`src/rtl/vga_axil_regfile.sv`:
```
// AXI4-Lite slave register bank holding the VGA control/status registers.
// Writes use independent single-entry AW and W holding slots so either channel may arrive
// first; a write commits once both slots are full and the B channel can take the response.
// Reads complete with one cycle of latency. Read-only registers (RO_MASK) return ro_val_i.
//
// Ports:
//   clk, arst            clock, asynchronous active-high reset
//   aw*/w*/b*            AXI-Lite write address, write data and write response channels
//   ar*/r*               AXI-Lite read address and read data channels
//   regs_o               flat register contents, register i at [i*DATA_W +: DATA_W]
//   ro_val_i             hardware values returned for read-only registers
//   wr_pulse_o           one-cycle pulse per register committed by an OKAY write
module vga_axil_regfile #(
    parameter int unsigned          ADDR_W      = 32,
    parameter int unsigned          DATA_W      = 32,
    parameter int unsigned          NUM_REGS    = 16,
    parameter logic [NUM_REGS-1:0]  RO_MASK     = '0,
    parameter logic [DATA_W-1:0]    REG_RST_VAL = '0
) (
    input  logic                         clk,
    input  logic                         arst,
    input  logic [ADDR_W-1:0]            awaddr,
    input  logic                         awvalid,
    output logic                         awready,
    input  logic [DATA_W-1:0]            wdata,
    input  logic [DATA_W/8-1:0]          wstrb,
    input  logic                         wvalid,
    output logic                         wready,
    output logic [1:0]                   bresp,
    output logic                         bvalid,
    input  logic                         bready,
    input  logic [ADDR_W-1:0]            araddr,
    input  logic                         arvalid,
    output logic                         arready,
    output logic [DATA_W-1:0]            rdata,
    output logic [1:0]                   rresp,
    output logic                         rvalid,
    input  logic                         rready,
    output logic [NUM_REGS*DATA_W-1:0]   regs_o,
    input  logic [NUM_REGS*DATA_W-1:0]   ro_val_i,
    output logic [NUM_REGS-1:0]          wr_pulse_o
);

    localparam int unsigned       BYTES    = DATA_W / 8;
    localparam int unsigned       OFF_W    = $clog2(BYTES);
    localparam int unsigned       IDX_W    = $clog2(NUM_REGS);
    localparam logic [ADDR_W-1:0] ADDR_END = ADDR_W'(NUM_REGS * BYTES);

    localparam logic [1:0] RESP_OKAY   = 2'b00;
    localparam logic [1:0] RESP_SLVERR = 2'b10;
    localparam logic [1:0] RESP_DECERR = 2'b11;

    logic                       ready_en_q;
    logic                       aw_full_q, aw_full_d;
    logic [ADDR_W-1:0]          aw_addr_q, aw_addr_d;
    logic                       w_full_q, w_full_d;
    logic [DATA_W-1:0]          w_data_q, w_data_d;
    logic [BYTES-1:0]           w_strb_q, w_strb_d;
    logic                       bvalid_q, bvalid_d;
    logic [1:0]                 bresp_q, bresp_d;
    logic                       rvalid_q, rvalid_d;
    logic [1:0]                 rresp_q, rresp_d;
    logic [DATA_W-1:0]          rdata_q, rdata_d;
    logic [NUM_REGS*DATA_W-1:0] regs_q, regs_d;
    logic [NUM_REGS-1:0]        wr_pulse_q, wr_pulse_d;

    logic             commit, aw_hs, w_hs, ar_hs;
    logic [IDX_W-1:0] aw_idx, ar_idx;
    logic [1:0]       wr_resp, rd_resp;

    // Handshakes and write decode; decode looks only at the held AW slot.
    always_comb begin
        commit  = aw_full_q && w_full_q && (!bvalid_q || bready);
        awready = ready_en_q && (!aw_full_q || commit);
        wready  = ready_en_q && (!w_full_q || commit);
        arready = ready_en_q && (!rvalid_q || rready);
        aw_hs   = awvalid && awready;
        w_hs    = wvalid && wready;
        ar_hs   = arvalid && arready;

        aw_idx = aw_addr_q[OFF_W +: IDX_W];
        ar_idx = araddr[OFF_W +: IDX_W];

        wr_resp = RESP_OKAY;
        if (aw_addr_q >= ADDR_END) begin
            wr_resp = RESP_DECERR;
        end else if (RO_MASK[aw_idx]) begin
            wr_resp = RESP_SLVERR;
        end

        rd_resp = (araddr >= ADDR_END) ? RESP_DECERR : RESP_OKAY;
    end

    // Holding slots: a slot drains on commit and may be refilled in the same cycle.
    always_comb begin
        aw_full_d = aw_full_q;
        aw_addr_d = aw_addr_q;
        w_full_d  = w_full_q;
        w_data_d  = w_data_q;
        w_strb_d  = w_strb_q;
        if (commit) begin
            aw_full_d = 1'b0;
            w_full_d  = 1'b0;
        end
        if (aw_hs) begin
            aw_full_d = 1'b1;
            aw_addr_d = awaddr;
        end
        if (w_hs) begin
            w_full_d = 1'b1;
            w_data_d = wdata;
            w_strb_d = wstrb;
        end
    end

    // Register update, write pulse and B channel.
    always_comb begin
        regs_d     = regs_q;
        wr_pulse_d = '0;
        bvalid_d   = bvalid_q;
        bresp_d    = bresp_q;
        if (bready) begin
            bvalid_d = 1'b0;
        end
        if (commit) begin
            bvalid_d = 1'b1;
            bresp_d  = wr_resp;
            if (wr_resp == RESP_OKAY) begin
                wr_pulse_d[aw_idx] = 1'b1;
                for (int unsigned k = 0; k < BYTES; k++) begin
                    if (w_strb_q[k]) begin
                        regs_d[int'(aw_idx) * DATA_W + k * 8 +: 8] = w_data_q[k * 8 +: 8];
                    end
                end
            end
        end
    end

    // R channel; data is captured from regs_q, so a same-cycle write commit is not visible.
    always_comb begin
        rvalid_d = rvalid_q;
        rresp_d  = rresp_q;
        rdata_d  = rdata_q;
        if (rready) begin
            rvalid_d = 1'b0;
        end
        if (ar_hs) begin
            rvalid_d = 1'b1;
            rresp_d  = rd_resp;
            if (rd_resp == RESP_DECERR) begin
                rdata_d = '0;
            end else if (RO_MASK[ar_idx]) begin
                rdata_d = ro_val_i[int'(ar_idx) * DATA_W +: DATA_W];
            end else begin
                rdata_d = regs_q[int'(ar_idx) * DATA_W +: DATA_W];
            end
        end
    end

    always_ff @(posedge clk or posedge arst) begin
        if (arst) begin
            ready_en_q <= 1'b0;
            aw_full_q  <= 1'b0;
            aw_addr_q  <= '0;
            w_full_q   <= 1'b0;
            w_data_q   <= '0;
            w_strb_q   <= '0;
            bvalid_q   <= 1'b0;
            bresp_q    <= '0;
            rvalid_q   <= 1'b0;
            rresp_q    <= '0;
            rdata_q    <= '0;
            regs_q     <= {NUM_REGS{REG_RST_VAL}};
            wr_pulse_q <= '0;
        end else begin
            ready_en_q <= 1'b1;
            aw_full_q  <= aw_full_d;
            aw_addr_q  <= aw_addr_d;
            w_full_q   <= w_full_d;
            w_data_q   <= w_data_d;
            w_strb_q   <= w_strb_d;
            bvalid_q   <= bvalid_d;
            bresp_q    <= bresp_d;
            rvalid_q   <= rvalid_d;
            rresp_q    <= rresp_d;
            rdata_q    <= rdata_d;
            regs_q     <= regs_d;
            wr_pulse_q <= wr_pulse_d;
        end
    end

    assign bvalid     = bvalid_q;
    assign bresp      = bresp_q;
    assign rvalid     = rvalid_q;
    assign rresp      = rresp_q;
    assign rdata      = rdata_q;
    assign regs_o     = regs_q;
    assign wr_pulse_o = wr_pulse_q;

endmodule

```
`config.mk`:
```
export PLATFORM = asap7
export DESIGN_NAME = vga_axil_regfile
export DESIGN_NICKNAME = d
export VERILOG_FILES = /design/src/rtl/vga_axil_regfile.sv
export SDC_FILE = /design/constraint.sdc
export NUM_CORES = 1
export LEC_CHECK = 0
export ABC_AREA = 1
export BUFFER_PORTS_ARGS = -buffer_cell BUFx2_ASAP7_75t_R
export CORE_AREA = 0.5 0.5 40.2 40.4
export CORNER = BC
export DETAILED_ROUTE_END_ITERATION = 8
export DIE_AREA = 0 0 40.7 40.9
export HOLD_SLACK_MARGIN = 2.0
export MAX_ROUTING_LAYER = M5
export SYNTH_ARGS = -nofsm -noshare
export SYNTH_HDL_FRONTEND = slang
export SYNTH_SLANG_ARGS = --single-unit
```
`constraint.sdc`:
```
# times in ps, capacitances in fF
create_clock -name clk -period 1280 [get_ports clk]
set_input_delay 0 -clock clk [delete_from_list [all_inputs] [get_ports clk]]
set_output_delay 0 -clock clk [all_outputs]
set_load 0.5 [all_outputs]
```
==> impl_metrics.tcl, run 1 <==
set metrics [dict create \
    status "complete, but fails checks" \
    violations "slew limit" \
    syn_inst 4558 \
    ff_latch_area_sq_um 240 \
    seq_area_frac_synth_pct 39.0 \
    netlist_area_sq_um 615 \
    grt_pass1_vias 42900 \
    io-pin-count 1188 \
    synth-compound-area-share_pct 20.4 \
    grt_max_degree 114 \
    netSwitchingFraction_pct 49.8 \
    coreArea_sq_mm 0.00157 \
    syn2layout_area_growth_pct 18.4 \
    die_h_um 40.9 \
    yosysTopAreaCell "DFFASRHQNx1" \
    tightest_slew_ps 333 \
    initial_core_util_pct 39.1 \
    place.port_buffers 671 \
    leakagePower_nw 368 \
    wl_m2_mm 7.55 \
    cts_buffers 37 \
    synth_ff_type "DFFASRHQNx1" \
    grtUsageTotal_pct 19.7 \
    wl_m3_mm 10.4 \
    wl_per_cell_um 3.36 \
    gr-total-overflow 0 \
    multi_input_area_sq_um 316 \
    setup_tns_ps 0 \
    cp-start-kind "flip-flop" \
    crit_type "flip-flop to flip-flop" \
    async_reset_ff_share_pct 100 \
    first_iter_violations 937 \
    drt_pass1_iterations 5 \
    fin_crit_ps 532 \
    fin_nets 6647 \
    avgSynthCellArea_sq_um 0.135 \
    yosysWarningCount 1 \
    synth_common_cells "757 x NAND2x1, 637 x INVx1, 633 x DFFASRHQNx1, 549 x OAI21x1, 503 x NAND3x1" \
    wl_m4_mm 2.90 \
    dpl-instance-area_sq_um 678 \
    grt_setup_unrepaired "no" \
    synth.distinct_cells 28 \
    cts_tree "done" \
    cts_buffer_depth 3 \
    fin_crit_sh_pct 41.6 \
    cp-end-kind "flip-flop" \
    setup_viol 0 \
    holdWs_ps 8.48 \
    cp_max_fo 37 \
    ant_nets 0 \
    synth-xor-area-share_pct 0 \
    route.detailed.drc 0 \
    power.share.clock_pct 30.2 \
    worstSkewPairLatency_ps 77 \
    drv_slew 18 \
    fin_skew_ps 8.25 \
    final_cell_count_no_fill 6423 \
    cap_violations 0 \
    fillers 8206 \
    dp_hpwl_mm 13.7 \
    hold_violations 0 \
    synth_top_cell_area_share_pct 39.0 \
    pwr-share-seq_pct 27.2 \
    insertedDiodeCount 0 \
    synthSimpleGateAreaFrac_pct 30.6 \
    synth_area_leaders "DFFASRHQNx1 39%, NAND3x1 13%, NAND2x1 11%" \
    dieArea_sq_mm 0.00166 \
    ctsRootBufferMaster "BUFx8" \
    synth_fa_ha_area_share_pct 0 \
    synth.most_common_cell "NAND2x1" \
    combPwrFrac_pct 42.6 \
    cts_sinks 633 \
    post-place-cells 5882 \
    top_layer "M5" \
    fp-row-count 147 \
    p_switching_uw 990 \
    viasPerCell 7.89 \
    arrival_ps 600 \
    wl_mm 21.6 \
    htreeDepth 2 \
    die_w_um 40.7 \
    power_density_mw_per_mm2 2730 \
    ys_seq_elements 633 \
    power.internal_uw 997 \
    final_area_sq_um 728 \
    clk_pin_slew_worst_paths_ps 14 \
    gp_congestion 0.650 \
    irDropWorstVdd_mv 2.07 \
    synth_comb_area_leader "simple AND/OR/NAND/NOR gates" \
    relSlewSlack_pct -3.98 \
    hold_class "primary input to asynchronous set/reset pin" \
    required_ps 1348 \
    drive_above_1_share_pct 25.1 \
    grt_pass1_wl_mm 29.7 \
    vias 50700 \
    max_clock_freq_mhz 1880 \
]
-- cells by family (layout without fill, tap and decap cells) --
group	count (synthesis)	after routing
and+or+nand+nor	1668	1668
DFF	633	633
buffers and inverters	1052	1916
AOI/OAI and AO/OA	1204	1204
other	1	634
-- power by group through the flow --
stage | logic, mW | registers (mW) | clock network (mW)
floorplan | 0.703 | 0.534 | 0
global placement | 0.756 | 0.550 | 0
detailed placement | 0.760 | 0.550 | 0
CTS | 0.830 | 0.540 | 0.600
global route | 0.865 | 0.542 | 0.620
finish | 0.846 | 0.541 | 0.600
-- layout make-up --
| type | instances | area share (%) |
|---|---|---|
| clock buffers | 61 | 2.00 |
| clock inverters | 5 | 0.0681 |
| inverters | 640 | 3.89 |
| multi-input cells | 2872 | 43.4 |
| flip-flops and latches | 633 | 33.0 |
| well taps | 368 | 1.47 |
| tie cells | 634 | 3.81 |
| repair buffers | 1210 | 12.4 |
-- critical path, stage by stage (launching register included) --
cell and delay, ps:
DFFASRHQNx1 119, INVx1 126, NOR2x1 43, AND2x2 30
INVx1 14, NOR3x2 32, BUFx3 49, NAND3x1 32
NAND2x1 9
-- sequential cells by signal, summed over array words and instances, names as in the netlist --
register and count:
regs_o 512, rdata 32, w_data_q 32, aw_addr_q 30, wr_pulse_o 16, w_strb_q 4, aw_full_q 1, bresp 1
bvalid 1, ready_en_q 1, rresp 1, rvalid 1, w_full_q 1
-- layout by cell type, fill, tap and decap left out, types with 71 or more instances in the layout --
cell type and instances:
NAND3x1 489, AO21x1 431, DFFASRHQNx1 633, INVx1 628
AOI21x1 71, NOR2x1 133, BUFx2 1156, OA21x2 152
TIEHIx1 634, AND3x1 142, OAI21x1 549, NAND2x1 757
-- metrics by stage --
stage	power [mW]	setup slack, ps	util (%)
after floorplan	1.24	58.7	-
after global placement	1.31	777	43.1
after detailed placement	1.31	776	43.1
after CTS	1.97	773	46.2
after global routing	2.03	744	46.3
final	1.99	748	46.3
-- path summary, 6_finish.rpt --
check,depth (start not counted),slack (ps),endpoint,start
worst min register to register,1,37,regs_o[252],w_data_q[28]
worst max-delay path,8,748,regs_o[195],aw_addr_q[5]
max in group asynchronous,10,965,regs_o[442],arst
min in group clk,6,9,rdata[30],araddr[4]
worst min-delay path,8,8,regs_o[392],arst
worst max register to register,8,748,regs_o[195],aw_addr_q[5]
-- routing by layer --
layer / vias to the layer above / track usage [%]
M7: - / -
M6: 0 / -
M5: 0 / 2.87
M4: 585 / 5.51
M3: 4227 / 30.8
M2: 28900 / 34.8
M1: 17000 / -
-- timing repair --
action | in CTS | in global routing
setup buffers | 0 | 0
hold endpoints to repair | 168 | 2
gates resized for setup | 0 | 0
hold buffers | 472 | 2
(Power assumes the default switching activity.)
==> run 2: changes to the inputs <==
Settings changed: CORE_AREA 0.5 0.5 40.2 40.4 to 0.5 0.5 40.1 40.3, DIE_AREA 0 0 40.7 40.9 to 0 0 40.6 40.8, PLACE_DENSITY set to 0.65.
Clock period 1280 ps to 440 ps, I/O delays scaled along.
==> run 2 against run 1 <==
Net effect:
- the flow still finishes with violations (slew limit)
- sequential share of layout area shrank 0.46 points
- final cell count rose by 1.2%
- setup slack got worse by 670 ps
- critical path depth increased by 1
- largest cell class unchanged
- highest routed layer unchanged
==> impl_metrics.tcl, run 2 (synthesized netlist as in run 1, its figures left out) <==
set metrics [dict create \
    status "complete, but fails checks" \
    violations "slew limit" \
    cap_violations 0 \
    fin_ws_ps 73.3 \
    hold_violations 0 \
    initial_core_util_pct 39.2 \
    final_cell_mix "1150 x BUFx2, 757 x NAND2x1, 634 x TIEHIx1" \
    drv_slew 3 \
    syn2layout_area_growth_pct 20.1 \
    fin_nets 6719 \
    fin_skew_ps 9.51 \
    cts_buffer_depth 3 \
    drt_pass1_iterations 4 \
    arrival_ps 424 \
    power_density_mw_per_mm2 8090 \
    hold_class "primary input to flip-flop" \
    relSlewSlack_pct -0.186 \
    tightest_slew_ps 321 \
    fin_crit_ps 367 \
    worst-path-buf-inv 2 \
    insertedDiodeCount 0 \
    grt_pass1_vias 43600 \
    leakagePower_nw 380 \
    wl_m3_mm 10.6 \
    wl_per_cell_um 3.33 \
    required_ps 498 \
    cts_sinks 633 \
    dp_hpwl_mm 14.3 \
    grt_pass1_wl_mm 29.7 \
    largest_register_ffs 512 \
    grtUsageTotal_pct 19.7 \
    layout_commonest_cell "BUFx2" \
    drive_above_1_share_pct 26.0 \
    multi_input_area_sq_um 316 \
    crit_type "flip-flop to flip-flop" \
    dieArea_sq_mm 0.00166 \
    grt_setup_unrepaired "no" \
    cp-start-kind "flip-flop" \
    cts_buffers 38 \
    cts_setup_buffers 0 \
    coreArea_sq_mm 0.00157 \
    wl_mm 21.6 \
    vias 51400 \
    place.port_buffers 671 \
    ff_latch_area_sq_um 240 \
    die_w_um 40.6 \
    htreeDepth 2 \
    irDropWorstVdd_mv 4.63 \
    fillers 7904 \
    crit_slowest_cell "DFFASRHQNx1" \
    post-place-cells 5951 \
    max_clock_freq_mhz 2730 \
    cp_top_family "simple AND/OR/NAND/NOR gates" \
    finalPower_mw 5.97 \
    gp_congestion 0.660 \
    critPathMaxStageDelay_ps 51 \
    pre_cts_ws_ps 102 \
    fin_crit_sh_pct 83.3 \
    ant_nets 0 \
    viasPerCell 7.91 \
    fp-row-count 147 \
    gr-total-overflow 0 \
    cts_tree "done" \
    io-pin-count 1188 \
    route.detailed.drc 0 \
    setup_tns_ps 0 \
    cp-end-kind "flip-flop" \
    clk_pin_slew_worst_paths_ps 17 \
    crit_top_cell "NAND2x1" \
    ctsRootBufferMaster "BUFx8" \
    die_h_um 40.8 \
    final_cell_count_no_fill 6497 \
    wl_m4_mm 2.88 \
    worstSkewPairLatency_ps 78 \
    grt_max_degree 103 \
    setup_viol 0 \
    wl_m2_mm 7.33 \
    crit_chain "NAND2x1 -> NOR3x1 -> NAND2x1 -> NOR2x2 -> BUFx3 -> NAND3x2 -> BUFx6f -> OAI21x1 -> NAND2x1" \
    first_iter_violations 1007 \
    cp_max_fo 14 \
]
run 2: changes by cell type in the layout (fill, tap and decap cells not counted), sizes merged:
cell	previous run	this run
BUF	1271	1341
CKINVDC	0	2
INV	645	647
run 2: final timing paths:
check,slack (ps),cells after the start,from,to
min in group asynchronous,17,8,arst,regs_o[266]
max in group asynchronous,330,8,arst,regs_o[452]
setup reg to reg,73,9,aw_addr_q[23],regs_o[270]
hold / removal,9,8,araddr[3],rdata[26]
setup / recovery,73,9,aw_addr_q[23],regs_o[270]
hold reg to reg,35,1,w_data_q[28],regs_o[252]
run 2: repair_timing:
item / in CTS / in global routing
hold buffers: 476 / 0
hold endpoints to repair: 317 / 0
endpoints found under the setup margin: 0 / 0
run 2: metal layers:
metal | track usage, % | vias to the layer above | part of all wire [%]
M7 | - | - | 0
M5 | 3.35 | 0 | 3.8
M1 | - | 17100 | -
M4 | 4.10 | 638 | 13
M6 | - | 0 | 0
M3 | 31.2 | 4645 | 49
M2 | 35.4 | 29000 | 34
run 2: cell type report:
class / instances / area share, %
Clock buffer: 60 / 2.09
Clock inverter: 9 / 0.188
Inverter: 640 / 3.85
Multi-Input combinational cell: 2872 / 42.8
Sequential cell: 633 / 32.5
Tap cell: 368 / 1.45
Tie cell: 634 / 3.76
Timing Repair Buffer: 1281 / 13.4
run 2: power by group:
part	internal, mW	total, mW	switching [mW]
clock	0.997	1.86	0.859
sequential	1.43	1.55	0.113
combinational	0.607	2.57	1.96
total	3.04	5.97	2.93
run 2: through the flow:
| stage | hold slack [ps] | cell area, sq um | util [%] |
|---|---|---|---|
| 6_report | 9.01 | 738 | 47.1 |
| 5_1_grt | 6.96 | 738 | 47.1 |
| 4_1_cts | 2.07 | 738 | 47.0 |
| 3_5_place_dp | 16.5 | 686 | 43.7 |
| 3_3_place_gp | 16.5 | 686 | 43.7 |
| 2_1_floorplan | 4.88 | 643 | - |
run 2: worst reg2reg max path: stages (launching register included):
cell and delay [ps]:
DFFASRHQNx1 51, NAND2x1 21, NOR3x1 25, NAND2x1 21, NOR2x2 43, BUFx3 54
NAND3x2 44, BUFx6f 59, OAI21x1 13, NAND2x1 15
==> run 3: changes to the inputs <==
Settings changed: ABC_AREA 1 to 0, CORE_AREA 0.5 0.5 40.1 40.3 to 0.5 0.5 40.3 40.5, DIE_AREA 0 0 40.6 40.8 to 0 0 40.8 41, PLACE_DENSITY 0.65 to unset.
Clock period 440 ps to 315 ps, I/O delays scaled along.
==> run 3 against run 2 <==
Net effect:
- the flow now finishes without violations
- sequential cell count unchanged
- hold slack better by 1.2 ps
- clock power up 32%
- global-route usage down 4.0 points
- setup slack worse by 54 ps
- clock skew up 0.78 ps
- die area up 0.99%
- core utilization down 7.9 points
- wire length down 20%
- critical path depth down 4
- total power up 4.9%
- non-clock buffer count down 46
- critical path type unchanged
- critical endpoint is now regs_o[40]
==> impl_metrics.tcl, run 3 <==
set metrics [dict create \
    fillers 7762 \
    post_cts_resized 0 \
    die_w_um 40.8 \
    crit_type "flip-flop to flip-flop" \
    grt_setup_unrepaired "no" \
    setup_viol 0 \
    vias 41300 \
    relSlewSlack_pct 34.8 \
    dieArea_sq_mm 0.00167 \
    ys_seq_elements 633 \
    synth_top_cell_area_share_pct 48.1 \
    async_reset_ff_share_pct 100 \
    yosysWarningCount 1 \
    max_clock_freq_mhz 3380 \
    cp-end-kind "flip-flop" \
    insertedDiodeCount 0 \
    io-pin-count 1188 \
    cts_tree "done" \
    layout_commonest_cell "BUFx2" \
    synth_ff_type "DFFASRHQNx1" \
    fp-row-count 148 \
    gr-total-overflow 0 \
    crit_slowest_cell "AND5x2" \
    syn_inst 3526 \
    wl_m2_mm 6.43 \
    fin_crit_ps 295 \
    fin_crit_sh_pct 93.8 \
    synth_common_cells "767 x NAND2x1, 633 x DFFASRHQNx1, 588 x INVx1, 536 x OA21x2, 256 x OA211x2" \
    cp_max_fo 25 \
    setup_tns_ps 0 \
    irDropWorstVdd_mv 4.87 \
    grt_pass1_vias 34600 \
    power.share.clock_pct 39.0 \
    drt_pass1_iterations 4 \
    combPwrFrac_pct 21.3 \
    multi_input_area_sq_um 210 \
    dp_hpwl_mm 12.1 \
    route.detailed.drc 0 \
    leakagePower_nw 358 \
    ant_nets 0 \
    coreArea_sq_mm 0.00159 \
    arrival_ps 353 \
    die_h_um 41 \
    synth.most_common_cell "NAND2x1" \
    pwr-share-seq_pct 39.6 \
    cp_top_family "simple AND/OR/NAND/NOR gates" \
    grt_max_degree 73 \
    wl_m4_mm 1.98 \
    viasPerCell 7.42 \
    cts_buffer_depth 3 \
    htreeDepth 2 \
    crit_chain "AND4x1 -> AND4x2 -> BUFx6f -> AND5x2 -> OA21x2" \
    hold_violations 0 \
    final_area_sq_um 622 \
    wl_m3_mm 8.37 \
    netlist_area_sq_um 499 \
    critPathMaxStageDelay_ps 56 \
    fin_util_pct 39.2 \
    cts_buffers 37 \
    r2r_setup_slack_ps 20 \
    ctsRootBufferMaster "BUFx8" \
    fin_nets 5779 \
    place.port_buffers 671 \
    largest_register_ffs 512 \
    hold_class "primary input to flip-flop" \
    worstSkewPairLatency_ps 78 \
    avgSynthCellArea_sq_um 0.141 \
    tightest_slew_ps 209 \
    first_iter_violations 867 \
    netSwitchingFraction_pct 38.3 \
    cts_sinks 633 \
    initial_core_util_pct 31.4 \
    ff_latch_area_sq_um 240 \
    drv_slew 0 \
    wl_per_cell_um 3.12 \
    grt_pass1_wl_mm 23.8 \
    synth_area_leaders "DFFASRHQNx1 48%, NAND2x1 13%, OA21x2 11%" \
    fin_skew_ps 10.3 \
    final_cell_mix "1162 x BUFx2, 767 x NAND2x1, 634 x TIEHIx1" \
    yosysTopAreaCell "DFFASRHQNx1" \
    status "complete, no violations" \
    wl_mm 17.4 \
    dpl-instance-area_sq_um 571 \
    drive_above_1_share_pct 42.6 \
    worst-path-buf-inv 1 \
    cp-start-kind "flip-flop" \
    p_switching_mw 2.40 \
    syn2layout_area_growth_pct 24.8 \
    gp_congestion 0.650 \
    seq_area_frac_synth_pct 48.1 \
    clk_pin_slew_worst_paths_ps 14 \
    cap_violations 0 \
    power.internal_mw 3.86 \
    power_density_mw_per_mm2 10100 \
    synth.distinct_cells 28 \
    required_ps 373 \
    grtUsageTotal_pct 15.7 \
]
[run 3: final cells by class]
class,count,area share [%]
Timing Repair Buffer,1235,14.9
Tie cell,634,4.46
Clock buffer,54,2.26
Sequential cell,633,38.6
Tap cell,371,1.74
Clock inverter,14,0.244
Inverter,588,4.16
Multi-Input combinational cell,2031,33.7
[run 3: cell families after synthesis]
| family | after synthesis | synth area share [%] |
|---|---|---|
| simple gates | 1126 | 22.7 |
| compound gates | 905 | 19.3 |
| flops | 633 | 48.1 |
| buf+inv | 861 | 9.90 |
| other cells | 1 | 0.00877 |
[run 3: final timing paths]
kind                               startpoint            to  depth (start not counted)
max in group asynchronous                arst   regs_o[465]                          8
worst min-delay path                wdata[24]  w_data_q[24]                          8
worst min register to register    regs_o[283]   regs_o[283]                          1
worst max-delay path            aw_addr_q[14]    regs_o[40]                          5
min in group asynchronous                arst   regs_o[199]                          7
worst max register to register  aw_addr_q[14]    regs_o[40]                          5
[run 3: power groups by stage]
stage,logic [mW],registers (mW),clock network (mW)
after floorplan,1.25,2.15,0
after global placement,1.08,2.52,0
after detailed placement,1.08,2.52,0
after CTS,1.31,2.48,2.46
after global routing,1.39,2.49,2.54
final,1.33,2.48,2.45
[run 3: timing repair]
item / 4_1_cts / 5_1_grt
hold endpoints to repair: 596 / 0
setup buffers: 0 / 0
hold buffers: 487 / 0
[run 3: per-stage QoR]
step	instances	total power, mW	setup WS (ps)	hold WS (ps)
2_1_floorplan	4159	3.40	12.8	2.30
3_3_place_gp	5005	3.60	31.1	15.2
3_5_place_dp	5005	3.61	28.6	15.4
4_1_cts	5560	6.25	31.6	2.01
5_1_grt	5560	6.42	19.8	6.55
6_report	5560	6.26	19.5	10.2
[run 3: metal layers]
metal  part of all wire (%)  global-route usage [%]
M7                        0                       -
M4                       11                    3.67
M2                       37                    28.4
M3                       48                    24.6
M5                      3.4                    2.29
M6                        0                       -
[run 3: tightest hold or removal path: cells and delay by family]
kind            cells  cell delay, ps
buf+inv             7              83
compound gates      1              15
